===== config.mk =====
export PLATFORM = ihp-sg13g2
export DESIGN_NAME = reg_bank_reader
export DESIGN_NICKNAME = d
export VERILOG_FILES = /design/src/rtl/reg_bank_reader_pkg.sv /design/src/rtl/reg_bank_reader_ff.sv /design/src/rtl/reg_bank_reader.sv
export SDC_FILE = /design/constraint.sdc
export NUM_CORES = 1
export LEC_CHECK = 0
export ABC_AREA = 1
export BUFFER_PORTS_ARGS = -buffer_cell sg13g2_buf_2
export CAP_MARGIN = 20
export CORE_ASPECT_RATIO = 1.2
export CORE_UTILIZATION = 54
export DETAILED_ROUTE_END_ITERATION = 16
export PLACE_DENSITY = 0.79
export SETUP_SLACK_MARGIN = 0.4
export SLEW_MARGIN = 10
export SYNTH_ARGS = -nofsm -noshare
export SYNTH_HDL_FRONTEND = slang
export SYNTH_SLANG_ARGS = --single-unit

===== constraint.sdc =====
create_clock -name Clk_CI -period 2 [get_ports Clk_CI]
set_input_delay 0.4 -clock Clk_CI [delete_from_list [all_inputs] [get_ports Clk_CI]]
set_output_delay 0.4 -clock Clk_CI [all_outputs]
set_load 0.02 [all_outputs]

===== src/rtl/reg_bank_reader_pkg.sv =====
// Shared state encoding for the register-bank readout engine.
package reg_bank_reader_pkg;

  typedef enum logic [1:0] {
    STATE_IDLE   = 2'd0,
    STATE_STREAM = 2'd1,
    STATE_DONE   = 2'd2
  } state_e;

endpackage


===== src/rtl/reg_bank_reader_ff.sv =====
// Write-enabled register with asynchronous active-low clear.
module reg_bank_reader_ff #(
  parameter int DATA_WIDTH = 10
) (
  input  logic                  Clk_CI,
  input  logic                  Rst_RBI,
  input  logic                  WrEn_SI,
  input  logic [DATA_WIDTH-1:0] D_DI,
  output logic [DATA_WIDTH-1:0] Q_DO
);

  always_ff @(posedge Clk_CI or negedge Rst_RBI) begin
    if (!Rst_RBI)     Q_DO <= '0;
    else if (WrEn_SI) Q_DO <= D_DI;
  end

endmodule


===== src/rtl/reg_bank_reader.sv =====
// Snapshots a flattened register bank on request and streams it out word by
// word over valid/ready, index 0 first, then pulses Done_SO for one cycle.
module reg_bank_reader
  import reg_bank_reader_pkg::*;
#(
  parameter int DATA_WIDTH = 10,
  parameter int NUM_REGS   = 8,
  parameter int IDX_WIDTH  = 3
) (
  input  logic                           Clk_CI,
  input  logic                           Rst_RBI,
  input  logic                           Start_SI,
  input  logic [NUM_REGS*DATA_WIDTH-1:0] Bank_DI,
  input  logic                           Ready_SI,
  output logic                           Valid_SO,
  output logic [DATA_WIDTH-1:0]          Data_DO,
  output logic [IDX_WIDTH-1:0]           Idx_DO,
  output logic                           Last_SO,
  output logic                           Busy_SO,
  output logic                           Done_SO
);

  localparam int                   BANK_W   = NUM_REGS * DATA_WIDTH;
  localparam logic [IDX_WIDTH-1:0] LAST_IDX = IDX_WIDTH'(NUM_REGS - 1);

  if (NUM_REGS < 2 || IDX_WIDTH != $clog2(NUM_REGS)) begin : g_param_chk
    $error("reg_bank_reader: NUM_REGS must be >= 2 and IDX_WIDTH = clog2(NUM_REGS)");
  end

  state_e                              r_state;
  logic [IDX_WIDTH-1:0]                r_idx;
  logic [BANK_W-1:0]                   w_snap;
  logic [NUM_REGS-1:0][DATA_WIDTH-1:0] w_words;
  logic                                w_capture;
  logic                                w_stream;
  logic                                w_xfer;

  assign w_capture = (r_state == STATE_IDLE) && Start_SI;
  assign w_stream  = (r_state == STATE_STREAM);
  assign w_xfer    = w_stream && Ready_SI;

  // Snapshot decouples the readout from bank writes landing mid-stream.
  reg_bank_reader_ff #(
    .DATA_WIDTH (BANK_W)
  ) u_snap (
    .Clk_CI  (Clk_CI),
    .Rst_RBI (Rst_RBI),
    .WrEn_SI (w_capture),
    .D_DI    (Bank_DI),
    .Q_DO    (w_snap)
  );

  assign w_words = w_snap;

  always_ff @(posedge Clk_CI or negedge Rst_RBI) begin
    if (!Rst_RBI) begin
      r_state <= STATE_IDLE;
      r_idx   <= '0;
    end else begin
      case (r_state)
        STATE_IDLE: begin
          if (Start_SI) begin
            r_state <= STATE_STREAM;
            r_idx   <= '0;
          end
        end
        STATE_STREAM: begin
          // Saturate at the last word so non-power-of-two banks never wrap
          // through unused index codes.
          if (w_xfer) begin
            if (r_idx == LAST_IDX) begin
              r_state <= STATE_DONE;
              r_idx   <= '0;
            end else begin
              r_idx <= r_idx + IDX_WIDTH'(1);
            end
          end
        end
        STATE_DONE: begin
          r_state <= STATE_IDLE;
          r_idx   <= '0;
        end
        default: begin
          r_state <= STATE_IDLE;
          r_idx   <= '0;
        end
      endcase
    end
  end

  assign Valid_SO = w_stream;
  assign Busy_SO  = w_stream;
  assign Done_SO  = (r_state == STATE_DONE);
  assign Idx_DO   = w_stream ? r_idx : '0;
  assign Last_SO  = w_stream && (r_idx == LAST_IDX);
  assign Data_DO  = w_stream ? w_words[r_idx] : '0;

endmodule


==> flow_summary.json, run 1 <==
{
  "status": "finished with violations",
  "violations": "max-fanout violations",
  "ir_worst_vdd_mv": 9.59,
  "nWellTaps": 0,
  "syn_area_sq_mm": 0.00861,
  "grt_max_degree": 17,
  "finalCritPeriodShare_pct": 80.7,
  "dr.pass1.iters": 4,
  "placed_area_sq_mm": 0.00922,
  "drc": 0,
  "crit_path_start_kind": "register",
  "numCtsBuffers": 17,
  "htreeDepth": 4,
  "initial_utilization_pct": 55.1,
  "finalHoldViolCount": 0,
  "r2r-end": "u_snap.Q_DO[76]",
  "tns_ns": 0,
  "postSynthCellCount": 512,
  "maxSlewHeadroom_pct": 89.5,
  "p_int_uw": 5530,
  "syn_to_final_growth_pct": 20.2,
  "yosys-top-cells-area": "dfrbpq_1 48%, nand2_1 10%, a21oi_2 8.3%",
  "whs_endpoint": "u_snap.Q_DO[66]",
  "nNetsFinal": 752,
  "worst_pin_slew_ns": 0.262,
  "endpoint_kind": "primary output",
  "synth_comb_area_leader": "simple AND/OR/NAND/NOR gates",
  "synth_compound_area_share_pct": 8.79,
  "fmax_mhz": 620,
  "gp_congestion": 0.532,
  "setup_viol": 0,
  "io_buffer_count": 100,
  "via_count": 3832,
  "dp.cells": 637,
  "wl_per_cell_um": 25.3,
  "synth_ff_type": "dfrbpq_1",
  "crit_fanout": 8,
  "synthSimpleGateAreaFrac_pct": 24.5,
  "num_antenna_cells": 0,
  "clkLatencyLatePin_ns": 0.34,
  "ys_seq_area_share_pct": 48.4,
  "path_class": "register to primary output",
  "drv_fanout": 1,
  "swShare_pct": 29.6,
  "die-area_sq_mm": 0.0260,
  "clock_power_share_pct": 13.6,
  "yosys.area.top_type": "dfrbpq_1",
  "p_switching_uw": 2320,
  "fin_total_pwr_uw": 7850,
  "grt_pass1_wl_mm": 26.5,
  "ant_nets": 0,
  "r2r-start": "r_state[0]",
  "rsz0062_at_grt": "true",
  "finalCriticalPeriod_ns": 1.61,
  "antenna_found_initial": 0,
  "fp.dieH_um": 173,
  "clk_pin_slew_ns": 0.03,
  "rrSetupSlack_ns": 0.81,
  "p_leak_uw": 0.416,
  "die-width_um": 150,
  "boundaryPins": 101,
  "post_layout_nonfiller_instances": 677,
  "avgViaCountPerCell": 5.66,
  "grt.overflow.total": 0,
  "skew_ns": 0.00674,
  "ys_types": 21,
  "cts_root_buf": "buf_4",
  "rr_worst_depth": 7,
  "yosysWarnings": 1,
  "syn_nets": 596,
  "fp.coreArea_sq_mm": 0.0156,
  "yosys.area_share.xor_xnor_pct": 0,
  "cp.arrival_ns": 1.21,
  "track_usage_pct": 9.14,
  "holdCritPathClass": "primary input to register",
  "drtIter0Drc": 239,
  "cts_tree": "done",
  "design_area_sq_mm": 0.0103,
  "cts_buffer_depth": 2,
  "synth_mux_area_share_pct": 6.33,
  "drt_wl_total_mm": 17.1,
  "seqPwrFrac_pct": 46.0,
  "power_density_mw_per_mm2": 759,
  "dp_hpwl_mm": 13.5,
  "final_core_utilization_pct": 66.3,
  "cap_viol_max_count": 0,
  "placementRows": 36,
  "cp.required_ns": 1.60,
  "clock_sinks": 85,
  "drive_gt1_share_pct": 40.5,
  "grt_pass1_vias": 3973,
  "synth-seq-cells": 85,
  "min_path_cells": 3,
  "hold_start": "Bank_DI[66]",
  "slew_violations": 0,
  "synth.top_cell.area_share_pct": 48.4,
  "avgSynthCellArea_sq_um": 16.8,
  "pwr-share-comb_pct": 40.5
}
==> critical path: stages, from the launching register on <==
cell	delay (ns)
dfrbpq_2	0.25
inv_4	0.06
buf_8	0.09
buf_4	0.09
nand2_1	0.04
nand3_1	0.09
nand2_1	0.06
nand2_2	0.06
nand2_2	0.05
buf_8	0.08
==> registers in the layout, summed over array words and instances, names as in the netlist <==
name / cells
r_idx: 3
r_state: 2
u_snap.Q_DO: 80
==> how the worst max path moves through the flow <==
stage               startpoint          to  slack [ns]  depth (start not counted)
finish                r_idx[0]  Data_DO[9]        0.39                          9
global route          r_idx[0]  Data_DO[5]        0.29                          9
CTS                   r_idx[0]  Data_DO[7]        0.39                         10
detailed placement    r_idx[0]  Data_DO[7]        0.38                         10
global placement      r_idx[0]  Data_DO[2]        0.42                         10
floorplan             r_idx[0]  Data_DO[0]        0.92                          8
==> stage by stage <==
step           hold slack [ns]  worst slack [ns]
5_1_grt                  0.182             0.288
3_3_place_gp             0.281             0.423
2_1_floorplan            0.270             0.920
4_1_cts                  0.222             0.386
6_report                 0.236             0.387
3_5_place_dp             0.290             0.379
==> layer usage <==
layer   GRT usage, %  wire length [um]  vias up
Metal1             -                 -     1993
Metal2          23.5              9240     1752
Metal3          13.8              7150       85
Metal4         0.101               690        2
Metal5             0                19        -
==> layout make-up <==
type / count / area (sq um)
clock inverter: 11 / 59.9
clock buffer: 17 / 392
timing repair buffer: 169 / 1870
sequential: 85 / 4170
inverter: 57 / 330
fill: 744 / 5270
multi-input combinational: 338 / 3530
==> power groups by stage <==
stage | sequential [uW] | clock (uW) | combinational, uW
after global placement | 3610 | 0 | 2400
final | 3610 | 1060 | 3180
after global routing | 3670 | 1150 | 3460
after CTS | 3610 | 1080 | 2890
after detailed placement | 3620 | 0 | 2470
after floorplan | 3530 | 0 | 2180
==> kinds of logic after synthesis <==
| logic type | Yosys count |
|---|---|
| multiplexers | 30 |
| AO/OA/AOI/OAI | 54 |
| buffers and inverters | 89 |
| flip-flops | 85 |
| AND/OR/NAND/NOR | 254 |
==> cells in the final DEF (no fill, tap or decap) <==
cell type,Yosys,final
dfrbpq_2,0,4
o21ai_1,2,2
buf_4,7,7
buf_2,5,97
buf_1,1,47
a21oi_1,3,3
nor3_1,3,3
nand2_1,119,90
a21oi_2,49,49
mux2_1,30,30
nand3_1,32,32
nand2_2,2,31
buf_8,14,30
nand4_1,1,1
nor2_1,35,31
inv_4,1,3
dfrbpq_1,85,81
nand2b_1,20,20
inv_2,4,2
buf_16,5,5
nor2_2,42,46
inv_1,52,63
==> cell usage after synthesis (4+ instances only) <==
cell	count
nor2_1	35
nand2_1	119
inv_1	52
nor2_2	42
buf_2	5
nand2b_1	20
dfrbpq_1	85
buf_16	5
buf_4	7
inv_2	4
buf_8	14
mux2_1	30
a21oi_2	49
nand3_1	32
==> repair_timing <==
action	in CTS	in global routing
resized for setup	62	33
hold buffers	0	0
setup buffers	9	3
cloned	0	0
endpoints found under the setup margin	11	10
pin swaps	7	25
Note: power is estimated with default switching activity, not from simulation.
==> inputs of run 2 (changes only) <==
CORE_UTILIZATION = 51   (was 54)
clock period = 1.3 ns   (was 2 ns; I/O delays follow)
==> run 2 against run 1 <==
Core utilization rose by 8.5 points. Clock skew increased by 0.0090 ns. Critical path depth is the same. Largest cell class unchanged. Global-route usage grew 1.0 points. Highest routed layer unchanged. Routed wire length up 34%. Die area rose by 4.6%. The run ends with max-fanout violations, negative setup slack unresolved. Sequential power up 56%. Design area rose by 19%. Final cell count grew 4.6%.
==> flow_summary.json, run 2 (synthesis gave the netlist of run 1 again) <==
{
  "dr.pass1.iters": 4,
  "pre_cts_slack_ns": 0.0509,
  "clock_sinks": 85,
  "ir_worst_vdd_mv": 21.2,
  "skew_ns": 0.0158,
  "swShare_pct": 29.6,
  "drt_wl_total_mm": 23.0,
  "cp_cell_sequence": "buf_8 -> buf_8 -> nor2_2 -> nor2_1 -> nand2_1 -> nand2_2 -> nand2_2 -> nand2_2 -> buf_8",
  "drv_fanout": 1,
  "p_leak_uw": 0.422,
  "clkLatencyLatePin_ns": 0.31,
  "wl_per_cell_um": 32.4,
  "finalHoldViolCount": 0,
  "holdCritPathClass": "primary input to register",
  "placementRows": 37,
  "syn_to_final_growth_pct": 43.5,
  "setup_viol": 10,
  "path_class": "register to primary output",
  "status": "finished with violations",
  "via_count": 4422,
  "clock_power_share_pct": 18.0,
  "r2r-end": "u_snap.Q_DO[44]",
  "dp_hpwl_mm": 13.8,
  "fin_ws_ns": -0.180,
  "boundaryPins": 101,
  "track_usage_pct": 10.2,
  "seqPwrFrac_pct": 35.9,
  "grt.overflow.total": 0,
  "num_antenna_cells": 0,
  "pwr-share-comb_pct": 46.1,
  "cp.arrival_ns": 1.22,
  "rsz0062_at_grt": "true",
  "nFillCells": 574,
  "io_buffer_count": 100,
  "die-width_um": 154,
  "fp.coreArea_sq_mm": 0.0165,
  "top_register": "u_snap.Q_DO",
  "holdWs_ns": 0.130,
  "largestRegisters": "u_snap.Q_DO x80, r_idx x3, r_state x2",
  "initial_utilization_pct": 52.1,
  "grt_pass1_vias": 4313,
  "final_cell_mix": "98 x buf_2, 81 x dfrbpq_1, 72 x nand2_1",
  "cp-startpoint": "r_idx[0]",
  "cp.required_ns": 1.04,
  "hold_start": "Bank_DI[5]",
  "crit_path_start_kind": "register",
  "htreeDepth": 4,
  "gp_congestion": 0.530,
  "clk_pin_slew_ns": 0.03,
  "violations": "max-fanout violations, negative setup slack",
  "finalCritPeriodShare_pct": 114,
  "nWellTaps": 0,
  "crit_fanout": 6,
  "drtIter0Drc": 339,
  "die-area_sq_mm": 0.0272,
  "slowest_stage": "dfrbpq_2",
  "p_switching_uw": 4640,
  "r2r-start": "r_state[0]",
  "fmax_mhz": 676,
  "worst_pin_slew_ns": 0.252,
  "power_density_mw_per_mm2": 1270,
  "slew_violations": 0,
  "cts_tree": "done",
  "crit_end": "Data_DO[4]",
  "nNetsFinal": 779,
  "mostFrequentLayoutCell": "buf_2",
  "numCtsBuffers": 17,
  "seqCellArea_sq_mm": 0.00417,
  "antenna_found_initial": 0,
  "cts_buffer_depth": 2,
  "avgViaCountPerCell": 6.25,
  "endpoint_kind": "primary output",
  "cap_viol_max_count": 0,
  "finalCriticalPeriod_ns": 1.48,
  "multi_input_area_sq_mm": 0.00370,
  "drive_gt1_share_pct": 51.8,
  "largest_reg_flops": 80,
  "rrSetupSlack_ns": 0.12,
  "drc": 0,
  "fp.dieH_um": 177,
  "grt_pass1_wl_mm": 30.5,
  "ant_nets": 0,
  "cts_root_buf": "buf_8",
  "slowest_delay_ns": 0.26,
  "rr_worst_depth": 9,
  "grt_max_degree": 17,
  "p_int_uw": 11000,
  "maxSlewHeadroom_pct": 89.9
}
## run 2: cell types whose count changed in the layout (fill, tap and decap cells not counted), moves of 2 or more
| cell | previous run | this run |
|---|---|---|
| nor3_1 | 3 | 0 |
| nand2_1 | 90 | 72 |
| buf_8 | 30 | 44 |
| nor2_1 | 31 | 10 |
| nor3_2 | 0 | 3 |
| buf_4 | 7 | 5 |
| buf_1 | 47 | 29 |
| nor2_2 | 46 | 67 |
| buf_16 | 5 | 41 |
| nand2_2 | 31 | 49 |
## run 2: cell type report
cell class	instances	share of cell area (%)
clock buffers	21	6.30
inverters	57	2.88
multi-input cells	338	29.9
repair buffers	196	26.6
clock inverters	11	0.485
flip-flops and latches	85	33.8
## run 2: worst min path at each step
stage / to / cells past startpoint
after global routing: u_snap.Q_DO[5] / 3
after global placement: u_snap.Q_DO[60] / 2
final: u_snap.Q_DO[5] / 3
after CTS: u_snap.Q_DO[17] / 3
after floorplan: u_snap.Q_DO[60] / 2
after detailed placement: u_snap.Q_DO[75] / 2
## run 2: what timing repair did
action | CTS | global route
hold buffers | 0 | 0
setup buffers | 14 | 18
pin swaps | 16 | 25
gates resized for setup | 177 | 68
endpoints found under the setup margin | 89 | 101
## run 2: critical path: cells and delay by family (launching register included)
kind,cells,cell delay [ns]
buf+inv,3,0.28
simple gates,6,0.38
flops,1,0.26
## run 2: per-layer routing
layer	vias to the layer above	routed length, um	global-route usage, %
Metal5	-	29	0
Metal2	2098	12100	27.7
Metal4	11	1940	0.816
Metal1	2059	-	-
Metal3	254	8880	14.0
## run 2: per-stage QoR
stage	area [sq um]	TNS, ns	utilization [%]	power (uW)	instances
after floorplan	8660	0	-	8840	512
after global placement	9380	0	56.8	9400	644
after detailed placement	9380	0	56.8	9550	644
after CTS	11800	-0.784	71.3	14400	690
after global routing	12400	-2.57	74.8	16200	708
final	12400	-1.43	74.8	15600	708
## run 2: power by group through the flow
stage / logic [uW] / registers, uW / clock network (uW)
2_1_floorplan: 3410 / 5440 / 0
3_3_place_gp: 3850 / 5550 / 0
3_5_place_dp: 3970 / 5580 / 0
4_1_cts: 6060 / 5580 / 2770
5_1_grt: 7580 / 5700 / 2930
6_report: 7220 / 5620 / 2810
==> inputs of run 3 (changes only) <==
CORE_UTILIZATION = 54   (was 51)
clock period = 1.9 ns   (was 1.3 ns; I/O delays follow)
==> run 3 against run 2 <==
Critical path depth is the same. Critical endpoint unchanged. Sequential share of layout area grew 6.1 points. Register-to-register slack gained 0.56 ns. The flow finishes with violations (max-fanout violations). Total power shrank 46%. First-iteration DRC count shrank 22%.
==> flow_summary.json, run 3 (synthesis gave the netlist of run 1 again) <==
{
  "finalHoldViolCount": 0,
  "mostFrequentLayoutCell": "buf_2",
  "r2r-end": "u_snap.Q_DO[61]",
  "worst_pin_slew_ns": 0.285,
  "fp.dieH_um": 173,
  "io_buffer_count": 100,
  "finalCriticalPeriod_ns": 1.66,
  "status": "finished with violations",
  "cap_viol_max_count": 0,
  "dr.pass1.iters": 5,
  "crit_end": "Data_DO[4]",
  "cp.required_ns": 1.52,
  "final_cell_mix": "102 x buf_2, 94 x nand2_1, 81 x dfrbpq_1",
  "top_register": "u_snap.Q_DO",
  "num_antenna_cells": 0,
  "nFillCells": 714,
  "fin_ws_ns": 0.241,
  "slowest_stage": "dfrbpq_2",
  "crit_fanout": 6,
  "initial_utilization_pct": 55.1,
  "die-area_sq_mm": 0.0260,
  "cp_cell_sequence": "buf_8 -> buf_2 -> nor2_1 -> nor2_1 -> nand2_1 -> nand2_1 -> nand2_1 -> nand2_2 -> buf_8",
  "grt_pass1_vias": 3984,
  "grt_max_degree": 17,
  "multi_input_area_sq_mm": 0.00355,
  "grt_pass1_wl_mm": 26.4,
  "ant_nets": 0,
  "via_count": 3827,
  "largestRegisters": "u_snap.Q_DO x80, r_idx x3, r_state x2",
  "drc": 0,
  "ir_worst_vdd_mv": 7.86,
  "grt.overflow.total": 0,
  "pre_cts_slack_ns": 0.446,
  "holdWs_ns": 0.212,
  "drt_wl_total_mm": 17.5,
  "boundaryPins": 101,
  "holdCritPathClass": "primary input to register",
  "die-width_um": 150,
  "setup_viol": 0,
  "fmax_mhz": 603,
  "cp_num_cells": 9,
  "clock_sinks": 85,
  "r2r-start": "r_state[1]",
  "cp-startpoint": "r_idx[0]",
  "fp.coreArea_sq_mm": 0.0156,
  "cpLargestDelayFamily": "simple AND/OR/NAND/NOR gates",
  "nNetsFinal": 761,
  "largest_reg_flops": 80,
  "syn_to_final_growth_pct": 21.5,
  "finalCritPeriodShare_pct": 87.3,
  "clk_pin_slew_ns": 0.04,
  "cp.arrival_ns": 1.28,
  "hold_buffers": 0,
  "drv_fanout": 1,
  "violations": "max-fanout violations",
  "skew_ns": 0.00419,
  "slew_violations": 0,
  "maxSlewHeadroom_pct": 88.6,
  "slowest_delay_ns": 0.25,
  "placementRows": 36,
  "crit_buf_inv": 3,
  "cts_root_buf": "buf_4",
  "drtIter0Drc": 266,
  "tns_ns": 0,
  "rr_worst_depth": 7,
  "track_usage_pct": 9.02,
  "path_class": "register to primary output",
  "antenna_found_initial": 0,
  "seqCellArea_sq_mm": 0.00417,
  "cts_buffer_depth": 2,
  "p_leak_uw": 0.414,
  "htreeDepth": 4,
  "crit_path_start_kind": "register",
  "avgViaCountPerCell": 5.58,
  "power_density_mw_per_mm2": 801,
  "cts_tree": "done",
  "dp_hpwl_mm": 13.4,
  "endpoint_kind": "primary output",
  "rsz0062_at_grt": "true",
  "nWellTaps": 0,
  "post_layout_nonfiller_instances": 686,
  "dp.cells": 637,
  "wl_per_cell_um": 25.5,
  "rrSetupSlack_ns": 0.68,
  "numCtsBuffers": 17,
  "drive_gt1_share_pct": 41.3,
  "crit_top_cell": "nand2_1",
  "clkLatencyLatePin_ns": 0.34,
  "gp_congestion": 0.522,
  "final_core_utilization_pct": 67.0
}
==> run 3: cell count changes in the layout (fill, tap and decap cells not counted), moves of 12 or more <==
cell,change
buf_16,-35
buf_1,+24
buf_8,-15
nor2_2,-12
nand2_2,-22
nor2_1,+12
nand2_1,+22
==> run 3: metal layers <==
| layer | wire (um) | part of all wire [%] | up-vias | track usage, % |
|---|---|---|---|---|
| Metal1 | - | - | 2011 | - |
| Metal2 | 9550 | 54 | 1701 | 23.0 |
| Metal3 | 7260 | 41 | 115 | 13.8 |
| Metal4 | 714 | 4.1 | 0 | 0.0337 |
| Metal5 | 0 | 0 | - | 0 |
==> run 3: final cells by class <==
type | instances | area share, %
Sequential cell | 85 | 39.9
Timing Repair Buffer | 178 | 18.6
Clock buffer | 17 | 3.75
Multi-Input combinational cell | 338 | 34.0
Inverter | 57 | 3.16
Clock inverter | 11 | 0.573
==> run 3: per-stage QoR <==
stage / total power (uW) / area [sq um]
floorplan: 6010 / 8610
global placement: 6340 / 9230
detailed placement: 6430 / 9230
CTS: 7970 / 10100
global route: 8790 / 10500
finish: 8370 / 10500
==> run 3: worst min path at each step <==
| stage | start | to | slack (ns) | cells after the start |
|---|---|---|---|---|
| floorplan | u_snap.Q_DO[60] | u_snap.Q_DO[60] | 0.27 | 2 |
| global placement | u_snap.Q_DO[73] | u_snap.Q_DO[73] | 0.29 | 2 |
| detailed placement | u_snap.Q_DO[4] | u_snap.Q_DO[4] | 0.29 | 2 |
| CTS | Bank_DI[74] | u_snap.Q_DO[74] | 0.20 | 3 |
| global route | Bank_DI[2] | u_snap.Q_DO[2] | 0.18 | 3 |
| finish | Bank_DI[2] | u_snap.Q_DO[2] | 0.21 | 3 |
==> run 3: tightest hold or removal path: stages <==
cell and delay (ns):
buf_2 0.06, nor2_2 0.06, a21oi_2 0.03
==> run 3: timing repair <==
action / in CTS / in global routing
setup endpoints to repair: 13 / 12
resized for setup: 61 / 42
pin swaps: 14 / 26
setup buffers: 9 / 12
==> run 3: power breakdown <==
group	total [uW]	switching [uW]	internal [uW]
sequential	3810	247	3570
combinational	3450	1800	1650
clock	1110	460	653
total	8370	2510	5860
